## config.mk

```make
export PLATFORM = ihp-sg13g2
export DESIGN_NAME = rs_bank_flat
export DESIGN_NICKNAME = d
export VERILOG_FILES = /design/src/rtl/rs_bank_pkg.sv /design/src/rtl/rs_bank_if.sv /design/src/rtl/rs_age_matrix.sv /design/src/rtl/rs_bank.sv /design/src/flat_wrapper.sv
export SDC_FILE = /design/constraint.sdc
export NUM_CORES = 1
export LEC_CHECK = 0
export ABC_CLOCK_PERIOD_IN_PS = 4930
export BUFFER_PORTS_ARGS = -buffer_cell sg13g2_buf_4
export CELL_PAD_IN_SITES_DETAIL_PLACEMENT = 1
export CELL_PAD_IN_SITES_GLOBAL_PLACEMENT = 2
export CORE_MARGIN = 24
export CORE_UTILIZATION = 45
export CTS_CLUSTER_DIAMETER = 150
export DETAILED_ROUTE_END_ITERATION = 10
export MAX_ROUTING_LAYER = Metal4
export PLACE_DENSITY = 0.95
export RECOVER_POWER = 100
export SLEW_MARGIN = 5
export SYNTH_ARGS = -nofsm -noshare
export SYNTH_HDL_FRONTEND = slang
export SYNTH_SLANG_ARGS = --single-unit
export TNS_END_PERCENT = 10
```

## constraint.sdc

```tcl
create_clock -name clock -period 4.93 [get_ports clock]
set_clock_uncertainty 0.05 [all_clocks]
set_input_delay 0.7395 -clock clock [delete_from_list [all_inputs] [get_ports clock]]
set_output_delay 0.7395 -clock clock [all_outputs]
set_load 0.03 [all_outputs]
```

## src/rtl/rs_bank_pkg.sv

```systemverilog
// Shared types for the reservation-station banks: packet layout, PREG operand, FU classes.
package rs_bank_pkg;

  localparam int unsigned PREG_IDX_W    = 6;
  localparam int unsigned NUM_CDB_PORTS = 2;

  // Default bank depths per functional-unit class.
  localparam int unsigned RS_DEPTH_ALU    = 8;
  localparam int unsigned RS_DEPTH_MULT   = 4;
  localparam int unsigned RS_DEPTH_LOAD   = 8;
  localparam int unsigned RS_DEPTH_STORE  = 8;
  localparam int unsigned RS_DEPTH_BRANCH = 4;

  typedef enum logic [2:0] {
    FuAlu,
    FuMult,
    FuLoad,
    FuStore,
    FuBranch
  } funit_e;

  // Physical register operand: index plus "value available" flag.
  typedef struct packed {
    logic [PREG_IDX_W-1:0] tag;
    logic                  ready;
  } preg_t;

  typedef struct packed {
    funit_e                funit;
    logic [7:0]            op;
    logic [PREG_IDX_W-1:0] dest_tag;
    preg_t                 src1_reg;
    preg_t                 src2_reg;
    logic [15:0]           imm;
  } rs_packet_t;

endpackage

```

## src/rtl/rs_bank_if.sv

```systemverilog
// Dispatch / CDB / issue bundle between a reservation-station bank and its neighbours.
interface rs_bank_if
  import rs_bank_pkg::*;
#(
  parameter int unsigned DEPTH   = 8,
  parameter int unsigned NUM_CDB = NUM_CDB_PORTS,
  parameter int unsigned TAG_W   = PREG_IDX_W
) ();

  localparam int unsigned CntW = $clog2(DEPTH) + 1;

  logic                            alloc_valid;
  rs_packet_t                      alloc_packet;
  logic                            alloc_ready;
  logic [NUM_CDB-1:0]              cdb_valid;
  logic [NUM_CDB-1:0][TAG_W-1:0]   cdb_tag;
  logic                            issue_valid;
  rs_packet_t                      issue_packet;
  logic                            issue_ready;
  logic [CntW-1:0]                 free_count;
  logic                            full;
  logic                            empty;

  // Dispatch / CDB / FU side.
  modport master (
    output alloc_valid, alloc_packet, cdb_valid, cdb_tag, issue_ready,
    input  alloc_ready, issue_valid, issue_packet, free_count, full, empty
  );

  // Reservation-station bank side.
  modport slave (
    input  alloc_valid, alloc_packet, cdb_valid, cdb_tag, issue_ready,
    output alloc_ready, issue_valid, issue_packet, free_count, full, empty
  );

endinterface

```

## src/rtl/rs_age_matrix.sv

```systemverilog
// Age matrix: tracks relative order of live entries and picks the oldest candidate.
// older_q[i][j] = 1 means entry j was allocated before entry i and is still live.
module rs_age_matrix #(
  parameter int unsigned DEPTH = 8
) (
  input  logic             clock,
  input  logic             reset,
  input  logic             flush_i,
  input  logic [DEPTH-1:0] alloc_onehot_i,
  input  logic [DEPTH-1:0] free_onehot_i,
  input  logic [DEPTH-1:0] valid_i,
  input  logic [DEPTH-1:0] cand_i,
  output logic [DEPTH-1:0] oldest_onehot_o
);

  logic [DEPTH-1:0][DEPTH-1:0] older_q, older_d;

  // Next matrix: clear columns of freed/reused slots, then stamp the new row.
  always_comb begin
    older_d = older_q;
    for (int i = 0; i < DEPTH; i++) begin
      older_d[i] = older_d[i] & ~(alloc_onehot_i | free_onehot_i);
    end
    for (int i = 0; i < DEPTH; i++) begin
      // An entry leaving this same cycle must not be recorded as older.
      if (alloc_onehot_i[i]) older_d[i] = valid_i & ~free_onehot_i;
    end
    if (flush_i) older_d = '0;
  end

  // Matrix register.
  always_ff @(posedge clock) begin
    if (reset) older_q <= '0;
    else       older_q <= older_d;
  end

  // A candidate wins when no older entry is also a candidate.
  always_comb begin
    oldest_onehot_o = '0;
    for (int i = 0; i < DEPTH; i++) begin
      oldest_onehot_o[i] = cand_i[i] & ~(|(older_q[i] & cand_i));
    end
  end

endmodule

```

## src/rtl/rs_bank.sv

```systemverilog
// Single-class reservation-station bank: entry storage, CDB wakeup with allocation
// bypass, oldest-ready select over a valid/ready issue handshake, flush and occupancy.
module rs_bank
  import rs_bank_pkg::*;
#(
  parameter int unsigned DEPTH   = 8,
  parameter int unsigned NUM_CDB = NUM_CDB_PORTS,
  // Must equal PREG_IDX_W, the tag width carried inside rs_packet_t.
  parameter int unsigned TAG_W   = PREG_IDX_W
) (
  input  logic   clock,
  input  logic   reset,
  input  logic   flush_i,
  rs_bank_if.slave bus
);

  localparam int unsigned CntW = $clog2(DEPTH) + 1;

  logic [DEPTH-1:0]       valid_q, valid_d;
  rs_packet_t [DEPTH-1:0] pkt_q, pkt_d;
  logic [CntW-1:0]        free_count_q, free_count_d;

  logic [DEPTH-1:0] free_slot_onehot;
  logic [DEPTH-1:0] alloc_onehot;
  logic [DEPTH-1:0] free_onehot;
  logic [DEPTH-1:0] cand;
  logic [DEPTH-1:0] oldest_onehot;
  logic             alloc_ready;
  logic             alloc_fire;
  logic             issue_valid;
  logic             issue_fire;
  rs_packet_t       alloc_pkt;
  rs_packet_t       issue_pkt;

  function automatic logic cdb_hit(input logic [TAG_W-1:0]              tag,
                                   input logic [NUM_CDB-1:0]            vld,
                                   input logic [NUM_CDB-1:0][TAG_W-1:0] tags);
    logic hit;
    hit = 1'b0;
    for (int p = 0; p < NUM_CDB; p++) begin
      hit = hit | (vld[p] & (tags[p] == tag));
    end
    return hit;
  endfunction

  // Lowest-index invalid slot.
  always_comb begin
    free_slot_onehot = '0;
    for (int i = DEPTH - 1; i >= 0; i--) begin
      if (!valid_q[i]) free_slot_onehot = DEPTH'(1) << i;
    end
  end

  // Handshake qualifiers; alloc_ready depends on registered state only.
  always_comb begin
    alloc_ready  = (free_count_q != '0);
    alloc_fire   = bus.alloc_valid & alloc_ready & ~flush_i;
    alloc_onehot = alloc_fire ? free_slot_onehot : '0;
    for (int i = 0; i < DEPTH; i++) begin
      cand[i] = valid_q[i] & pkt_q[i].src1_reg.ready & pkt_q[i].src2_reg.ready;
    end
    issue_valid = (|cand) & ~flush_i;
    issue_fire  = issue_valid & bus.issue_ready;
    free_onehot = issue_fire ? oldest_onehot : '0;
  end

  rs_age_matrix #(
    .DEPTH(DEPTH)
  ) u_age (
    .clock          (clock),
    .reset          (reset),
    .flush_i        (flush_i),
    .alloc_onehot_i (alloc_onehot),
    .free_onehot_i  (free_onehot),
    .valid_i        (valid_q),
    .cand_i         (cand),
    .oldest_onehot_o(oldest_onehot)
  );

  // Incoming packet with same-cycle CDB bypass applied to its sources.
  always_comb begin
    alloc_pkt = bus.alloc_packet;
    if (cdb_hit(alloc_pkt.src1_reg.tag, bus.cdb_valid, bus.cdb_tag)) begin
      alloc_pkt.src1_reg.ready = 1'b1;
    end
    if (cdb_hit(alloc_pkt.src2_reg.tag, bus.cdb_valid, bus.cdb_tag)) begin
      alloc_pkt.src2_reg.ready = 1'b1;
    end
  end

  // Next entry state: wakeup, issue release, allocation, then flush override.
  always_comb begin
    valid_d      = valid_q;
    pkt_d        = pkt_q;
    free_count_d = free_count_q - CntW'(alloc_fire) + CntW'(issue_fire);
    for (int i = 0; i < DEPTH; i++) begin
      if (valid_q[i]) begin
        if (cdb_hit(pkt_q[i].src1_reg.tag, bus.cdb_valid, bus.cdb_tag)) begin
          pkt_d[i].src1_reg.ready = 1'b1;
        end
        if (cdb_hit(pkt_q[i].src2_reg.tag, bus.cdb_valid, bus.cdb_tag)) begin
          pkt_d[i].src2_reg.ready = 1'b1;
        end
      end
    end
    valid_d = valid_d & ~free_onehot;
    for (int i = 0; i < DEPTH; i++) begin
      if (alloc_onehot[i]) begin
        valid_d[i] = 1'b1;
        pkt_d[i]   = alloc_pkt;
      end
    end
    if (flush_i) begin
      valid_d      = '0;
      free_count_d = CntW'(DEPTH);
    end
  end

  // Entry and counter registers.
  always_ff @(posedge clock) begin
    if (reset) begin
      valid_q      <= '0;
      pkt_q        <= '0;
      free_count_q <= CntW'(DEPTH);
    end else begin
      valid_q      <= valid_d;
      pkt_q        <= pkt_d;
      free_count_q <= free_count_d;
    end
  end

  // Issue packet mux driven by the one-hot oldest candidate; zero when none.
  always_comb begin
    issue_pkt = '0;
    for (int i = 0; i < DEPTH; i++) begin
      if (oldest_onehot[i]) issue_pkt = pkt_q[i];
    end
  end

  assign bus.alloc_ready  = alloc_ready;
  assign bus.issue_valid  = issue_valid;
  assign bus.issue_packet = issue_pkt;
  assign bus.free_count   = free_count_q;
  assign bus.full         = (free_count_q == '0);
  assign bus.empty        = (free_count_q == CntW'(DEPTH));

endmodule

```

## src/flat_wrapper.sv

```systemverilog
// flat-port wrapper written by rule: the top's interface ports become plain ports
module rs_bank_flat import rs_bank_pkg::*;
#(
  parameter int unsigned DEPTH   = 8,
  parameter int unsigned NUM_CDB = NUM_CDB_PORTS,
                                                                     
  parameter int unsigned TAG_W   = PREG_IDX_W
)
  (clock, reset, flush_i, bus_alloc_valid, bus_alloc_packet, bus_cdb_valid, bus_cdb_tag, bus_issue_ready, bus_alloc_ready, bus_issue_valid, bus_issue_packet, bus_free_count, bus_full, bus_empty);
  rs_bank_if #(.DEPTH(DEPTH), .NUM_CDB(NUM_CDB), .TAG_W(TAG_W)) bus_i ();
  input  logic clock;
  input  logic reset;
  input  logic flush_i;
  input wire logic [$bits(bus_i.alloc_valid)-1:0] bus_alloc_valid;
  input wire logic [$bits(bus_i.alloc_packet)-1:0] bus_alloc_packet;
  input wire logic [$bits(bus_i.cdb_valid)-1:0] bus_cdb_valid;
  input wire logic [$bits(bus_i.cdb_tag)-1:0] bus_cdb_tag;
  input wire logic [$bits(bus_i.issue_ready)-1:0] bus_issue_ready;
  output wire logic [$bits(bus_i.alloc_ready)-1:0] bus_alloc_ready;
  output wire logic [$bits(bus_i.issue_valid)-1:0] bus_issue_valid;
  output wire logic [$bits(bus_i.issue_packet)-1:0] bus_issue_packet;
  output wire logic [$bits(bus_i.free_count)-1:0] bus_free_count;
  output wire logic [$bits(bus_i.full)-1:0] bus_full;
  output wire logic [$bits(bus_i.empty)-1:0] bus_empty;
  assign bus_i.alloc_valid = bus_alloc_valid;
  assign bus_i.alloc_packet = bus_alloc_packet;
  assign bus_i.cdb_valid = bus_cdb_valid;
  assign bus_i.cdb_tag = bus_cdb_tag;
  assign bus_i.issue_ready = bus_issue_ready;
  assign bus_alloc_ready = bus_i.alloc_ready;
  assign bus_issue_valid = bus_i.issue_valid;
  assign bus_issue_packet = bus_i.issue_packet;
  assign bus_free_count = bus_i.free_count;
  assign bus_full = bus_i.full;
  assign bus_empty = bus_i.empty;
  rs_bank #(.DEPTH(DEPTH), .NUM_CDB(NUM_CDB), .TAG_W(TAG_W)) u_core (.clock(clock), .reset(reset), .flush_i(flush_i), .bus(bus_i));
endmodule
```

==> summary.md, run 1 <==
| Metric | Value |
|---|---|
| PortBufs | 120 |
| Leak | ~3500 nW |
| Synth top area share | roughly two fifths |
| Num rows | 89 |
| Clock Latency Late Sink | roughly 0.34 ns |
| Die area | between 0.15 and 0.2 sq mm |
| Final setup vio count | 0 |
| Power share of the clock group | approximately two fifths |
| Tcrit/Tclk final | between 70% and 80% |
| Diodes inserted | 0 |
| Nets | 4039 |
| Setup TNS | 0 ns |
| Pins over their fanout limit | 1 |
| Most frequent CP cell | buf_1 |
| Drc violations | 0 |
| Post-detailed-route count of antenna-violating nets | 0 |
| Initial antenna violation count | 0 |
| Most frequent cells in the layout | 716 x nand2_1, 452 x dfrbpq_1, 452 x tiehi |
| Seq pwr share | ~56% |
| Crit. End Element | output port |
| Switching Fraction | between 10% and 20% |
| Fmax | between 200 and 300 MHz |
| Delay-heaviest family, CP | buffers and inverters |
| Post-CTS Hold Buffers | 0 |
| DR pass1 iterations | 5 |
| Yosys warns | 1 |
| Post-synthesis sequential area ratio | around two fifths |
| Root buf cell | buf_16 |
| CTS sink count | 452 |
| First-pass GRT wire length | 207000 microns |
| Vias/cell | 6.37 |
| Area grow syn2layout | 7.93% |
| Min cycle time layout | 3.94 ns |
| Die Y | between 300 and 400 microns |
| Clock transition at path regs | ~0.020 ns |
| Kind of critical path | reg -> out |
| Startpoint Class | flop |
| Worst vdd ir | between 0.009 and 0.01 V |
| Power share of the combinational group | ~3.6% |
| Synth area leaders | dfrbpq_1 42%, nand2_1 9.2%, a21oi_1 7.2% |
| Ports | 121 |
| CTS tree | built |
| Reg2Reg Setup Slack | between 1.5 and 2 ns |
| RePlAce Congestion | between 0.6 and 0.7 |
| CTS buffer count | 74 |
| Main flop type after synthesis | dfrbpq_1 |
| H-tree Lvls | 4 |
| Seq cells post-synth | around 450 |
| Crit-path max cell delay | 0.44 ns |
| Synthesized area | around 0.053 sq mm |
| Placed cell count | about 4000 |
| Post-detail-place hpwl | 112000 microns |
| Slew at the pin closest to its max-slew limit | ~1.0 ns |
| Share of layout cells above drive strength 1 | just under 6% |
| Maximum clock insertion buffer count | 3 |
| Die X | 391 microns |
| Tap cells | 0 |
| Mean post-synth cell area | between 15 and 20 sq um |
| Leading area contributor after synthesis | dfrbpq_1 |
| Critical Path RT | 4.14 ns |
| Final Max Slew Viols | 0 |
| Core area | between 0.1 and 0.15 sq mm |
| Avg WL per Cell | ~35 microns |
| Violated checks | fanout limit |
| Slowest-stage cell, CP | o21ai_1 |
| Critical path arrival | 3.15 ns |
| Max-capacitance violation count | 0 |
| Status | complete, but fails checks |
| Drt initial violations | roughly 1700 |
| Cells after synthesis | 3432 |
| Commonest non-fill, non-tap cell in the layout | nand2_1 |
| Hold Path Class | reg -> reg |
| Cell Int Power | roughly 7.5 mW |
| GR Overflow Total | 0 |
| Max-slew headroom | 59.8% |
| Sw Pwr | 1.44 mW |
| Vias | between 20000 and 30000 |
| Vias in the first global route | between 20000 and 30000 |
| Postcts setup bufs | 0 |
| Largest net degree at the start of global routing | 17 |
| Initial Util | 45.8% |
| CP bufs+invs | 6 |
| Netlist cell types | around 40 |
| CP Cell Sequence | buf_1 > nand3_1 > o21ai_1 > buf_1 > nor3_1 > nor4_1 > buf_1 > buf_1 > buf_1 > a21o_1 > buf_1 |
| Final Non-Filler Cells | 3980 |
| Pwr Density | around 160 mW/mm^2 |
| Fill count | about 8100 |
| Final Hold Fails | 0 |
| CP max FO | 8 |
| Resized Gates After CTS | 0 |
| Total GRT Usage | 16.2% |
| Unrepaired setup endpoints after global routing | no |
| Drt total wl | roughly 140000 microns |
[metrics by stage]
stage / area (sq um) / utilization, % / setup WS [ns] / power, mW / hold slack [ns]
global placement: 54000 / 46.9 / 1.51 / 5.36 / 0.217
detailed placement: 54000 / 46.9 / 1.45 / 5.37 / 0.219
finish: 57000 / 49.5 / 0.993 / 8.94 / 0.235
floorplan: 56100 / - / 2.54 / 5.29 / 0.204
CTS: 57700 / 50.1 / 1.03 / 8.95 / 0.228
global route: 57000 / 49.5 / 0.735 / 9.12 / 0.239
[layer usage]
metal   routed length [microns]  GRT usage [%]  share of wire, %
Metal3                    65700           19.8                47
Metal2                    68200           27.3                49
Metal5                        0              -                 0
Metal4                     5830          0.453               4.2
[synthesized netlist by cell type (8+ instances only)]
cell type,n
buf_2,155
a22oi_1,22
buf_4,66
nand4_1,144
and4_1,8
a21oi_2,66
o21ai_1,114
nand2b_1,31
nand2_1,671
xnor2_1,140
a221oi_1,60
xor2_1,78
inv_1,160
buf_8,76
nor2b_1,8
a21oi_1,421
a21o_1,73
dfrbpq_1,452
nand3_1,95
nor4_1,111
mux2_1,36
nor2_1,68
and3_1,29
buf_16,28
nand2_2,65
nor3_1,51
buf_1,169
[worst min-delay path, stage by stage, from the launching register on]
cell      delay (ns)
dfrbpq_1        0.16
inv_1           0.04
nor3_1          0.04
[kinds of logic (layout without fill, tap and decap cells)]
kind of cell	after synthesis	in the layout	synth area share (%)
buffers and inverters	657	754	14.3
multiplexers	36	36	1.24
XOR/XNOR	218	218	5.99
other	1	452	0.0137
flip-flops	452	452	41.9
AND/OR/NAND/NOR	1311	1311	21.6
AO/OA/AOI/OAI	757	757	14.9
[path summary, 6_finish.rpt]
| path | endpoint | start | depth (start not counted) |
|---|---|---|---|
| worst max-delay path | bus_issue_packet[14] | u_core.valid_q[7] | 11 |
| worst min register to register | u_core.u_age.older_q[18] | u_core.u_age.older_q[18] | 2 |
| worst max register to register | u_core.pkt_q[225] | u_core.valid_q[0] | 11 |
| worst min-delay path | u_core.u_age.older_q[18] | u_core.u_age.older_q[18] | 2 |
[registers in the layout (all words and copies together) (netlist names)]
signal,count
u_core.pkt_q,376
u_core.u_age.older_q,64
u_core.valid_q,8
u_core.bus.free_count,4
[power groups by stage]
stage                     logic (mW)  clock network (mW)  registers, mW
final                          0.320                3.60           5.02
after global routing           0.351                3.76           5.02
after CTS                      0.314                3.61           5.02
after detailed placement       0.312                   0           5.06
after global placement         0.307                   0           5.06
after floorplan                0.244                   0           5.05
[area by class of cell]
cell class,count,area (sq um),share of cell area (%)
multi-input cells,2322,22800,40.0
repair buffers,509,4160,7.30
inverters,162,887,1.56
flip-flops and latches,452,22100,38.9
clock inverters,1,5.44,0.00955
tie cells,452,3280,5.76
clock buffers,82,3700,6.49
Power figures use the tool's default switching activity.
==> run 2: changes to the inputs <==
- ABC_AREA: default -> 1
- ABC_CLOCK_PERIOD_IN_PS: 4930 -> 3210
- CORE_UTILIZATION: 45 -> 37
- PLACE_DENSITY: 0.95 -> 0.85
- clock period: 4.93 -> 3.21 ns (I/O delays scaled with it)
==> summary.md, run 2 <==
| Metric | Value |
|---|---|
| Clock transition at path regs | ~0.030 ns |
| Mean post-synth cell area | around 15 sq um |
| Final Hold Fails | 0 |
| Pwr Density | 252 mW/mm^2 |
| Leading area contributor after synthesis | dfrbpq_1 |
| Tap cells | 0 |
| Seq cells post-synth | 452 |
| Metal4 wire length | ~3500 microns |
| Routed length on Metal3 | a little under 60000 microns |
| Clock Latency Late Sink | about 0.34 ns |
| Post-CTS Hold Buffers | 0 |
| CTS sink count | between 400 and 500 |
| Initial Util | a little under two fifths |
| Main flop type after synthesis | dfrbpq_1 |
| Num rows | between 90 and 100 |
| Drt initial violations | about 1300 |
| Wire length on Metal2 | approximately 62000 microns |
| Most common cell in the synthesized netlist | o21ai_1 |
| Yosys warns | 1 |
| Post-detailed-route count of antenna-violating nets | 0 |
| Fill count | approximately 9000 |
| Pins over their fanout limit | 1 |
| DR pass1 iterations | 5 |
| Netlist cell types | 37 |
| Reg2Reg Depth | 13 |
| Placed cell count | between 3000 and 4000 |
| Vias/cell | 6.13 |
| Initial antenna violation count | 0 |
| PortBufs | 120 |
| Final Max Slew Viols | 0 |
| CTS tree | built |
| Critical path arrival | ~2.4 ns |
| Total GRT Usage | around 13% |
| Drt total wl | approximately 130000 microns |
| Final Non-Filler Cells | about 3800 |
| Slew at the pin closest to its max-slew limit | between 1 and 1.5 ns |
| Die area | approximately 0.16 sq mm |
| Diodes inserted | 0 |
| RePlAce Congestion | between 0.6 and 0.7 |
| Design Area, Final | around 0.055 sq mm |
| Post-detail-place hpwl | 97200 microns |
| Vias in the first global route | about 25000 |
| Unrepaired setup endpoints after global routing | yes |
| Final setup vio count | 0 |
| Synth cell count leaders | 639 x o21ai_1, 550 x a21oi_1, 452 x dfrbpq_1 |
| Die X | 406 microns |
| Hold Path Class | reg -> reg |
| Cells after synthesis | around 3100 |
| Die Y | between 400 and 500 microns |
| CP Cell Sequence | inv_8 > nor2_1 > buf_1 > nand2_1 > nand2_1 > nor2_1 > nand2_2 > nand2_2 > buf_2 > nor2b_2 > nor3_1 > o21ai_1 > nand2b_1 > nand2b_1 > buf_4 |
| Worst vdd ir | roughly 0.011 V |
| Most frequent cells in the layout | 639 x o21ai_1, 550 x a21oi_1, 452 x dfrbpq_1, 452 x tiehi, 353 x buf_1 |
| Root buf cell | buf_16 |
| Setup TNS | 0 ns |
| Crit. End Element | output port |
| Nets | 3900 |
| Leak | 4330 nW |
| Area grow syn2layout | 16.0% |
| Reg2Reg Setup Slack | between 0.4 and 0.5 ns |
| Avg WL per Cell | approximately 33 microns |
| Tcrit/Tclk final | approximately 92% |
| Status | complete, but fails checks |
| Hold endpoint | u_core.u_age.older_q[54] |
| Max-slew headroom | between 40% and 50% |
| Synth top area share | around 47% |
| Hold Path Origin | u_core.u_age.older_q[54] |
| Largest registers | u_core.pkt_q: 376 flops, u_core.u_age.older_q: 64 flops, u_core.valid_q: 8 flops |
| Min cycle time layout | roughly 2.9 ns |
| GR Overflow Total | 0 |
| Slowest-stage cell, CP | nand2_2 |
| Maximum clock insertion buffer count | 3 |
| Startpoint Class | flop |
| Commonest non-fill, non-tap cell in the layout | o21ai_1 |
| Placed cell areas | approximately 0.051 sq mm |
| Hold path cells | 1 |
| Violated checks | fanout limit |
| H-tree Lvls | 4 |
| First-pass GRT wire length | approximately 190000 microns |
| R2r startpoint | u_core.valid_q[1] |
| Synthesized area | about 0.047 sq mm |
| Share of layout cells above drive strength 1 | between 8 and 9% |
| Critical Path RT | approximately 2.7 ns |
| Max-capacitance violation count | 0 |
| Largest net degree at the start of global routing | 17 |
| Drc violations | 0 |
| Core area | about 0.13 sq mm |
| Fmax | around 340 MHz |
| Final core occ | 43.7% |
| Crit-path max cell delay | approximately 0.25 ns |
| Post-synthesis sequential area ratio | a little under half |
| Ports | between 100 and 150 |
| Register with the most flip-flops | u_core.pkt_q |
| CTS buffer count | between 70 and 80 |
| Max reg flops | between 300 and 400 |
| CP max FO | 8 |
| Reg-to-Reg End | u_core.pkt_q[296] |
| Kind of critical path | reg -> out |
| Synth area leaders | dfrbpq_1 47%, o21ai_1 12%, a21oi_1 11% |
| Vias | ~24000 |
[run 2: where the power goes]
group	internal [mW]	total (mW)	switching, mW
clock	3.69	5.55	1.86
sequential	7.70	7.73	0.0305
combinational	0.169	0.562	0.392
total	11.6	13.8	2.28
[run 2: layout make-up]
class                      count  area [sq um]  area share [%]
timing repair buffer         505          4670            8.52
tie                          452          3280            5.98
clock buffer                  82          3700            6.74
multi-input combinational   2082         19500            35.5
clock inverter                 1          5.44         0.00992
sequential                   452         22100            40.4
inverter                     267          1560            2.84
[run 2: metrics by stage]
stage                     power (mW)  setup slack, ns  hold WS [ns]
after floorplan                 8.14             1.25         0.209
after global placement          8.34            0.473         0.230
after detailed placement        8.34            0.438         0.231
after CTS                       13.9           0.0277         0.238
after global routing            14.1          -0.0120         0.248
final                           13.8            0.264         0.239
[run 2: layer usage]
metal | track usage (%) | vias to the layer above | part of all wire (%)
Metal1 | - | 12000 | -
Metal2 | 22.4 | 11100 | 50
Metal3 | 16.9 | 461 | 47
Metal4 | 0.234 | 0 | 2.8
Metal5 | - | - | 0
[run 2: worst max path at each step]
stage                      start              endpoint  depth (start not counted)
6_report       u_core.valid_q[4]  bus_issue_packet[30]                         15
5_1_grt        u_core.valid_q[5]  bus_issue_packet[11]                         12
3_5_place_dp   u_core.valid_q[3]   bus_issue_packet[7]                         14
2_1_floorplan  u_core.valid_q[2]  bus_issue_packet[23]                         13
4_1_cts        u_core.valid_q[3]   bus_issue_packet[7]                         14
3_3_place_gp   u_core.valid_q[3]   bus_issue_packet[7]                         14
[run 2: repair_timing]
action                     CTS  global route
resized for setup            0             9
setup buffers                0             7
setup endpoints to repair    0            31
[run 2: kinds of logic after synthesis]
kind of cell | count (synthesis) | share of synthesized area [%]
flip-flops | 452 | 46.8
other | 1 | 0.0153
AO/OA/AOI/OAI | 1319 | 26.1
AND/OR/NAND/NOR | 688 | 13.0
XOR/XNOR | 75 | 2.30
buffers and inverters | 607 | 11.8
[run 2: critical path: cells and delay by family (launching register included)]
kind,cells,cell delay [ns]
AND/OR/NAND/NOR,10,1.05
flip-flops,1,0.23
buffers and inverters,4,0.58
AO/OA/AOI/OAI,1,0.19
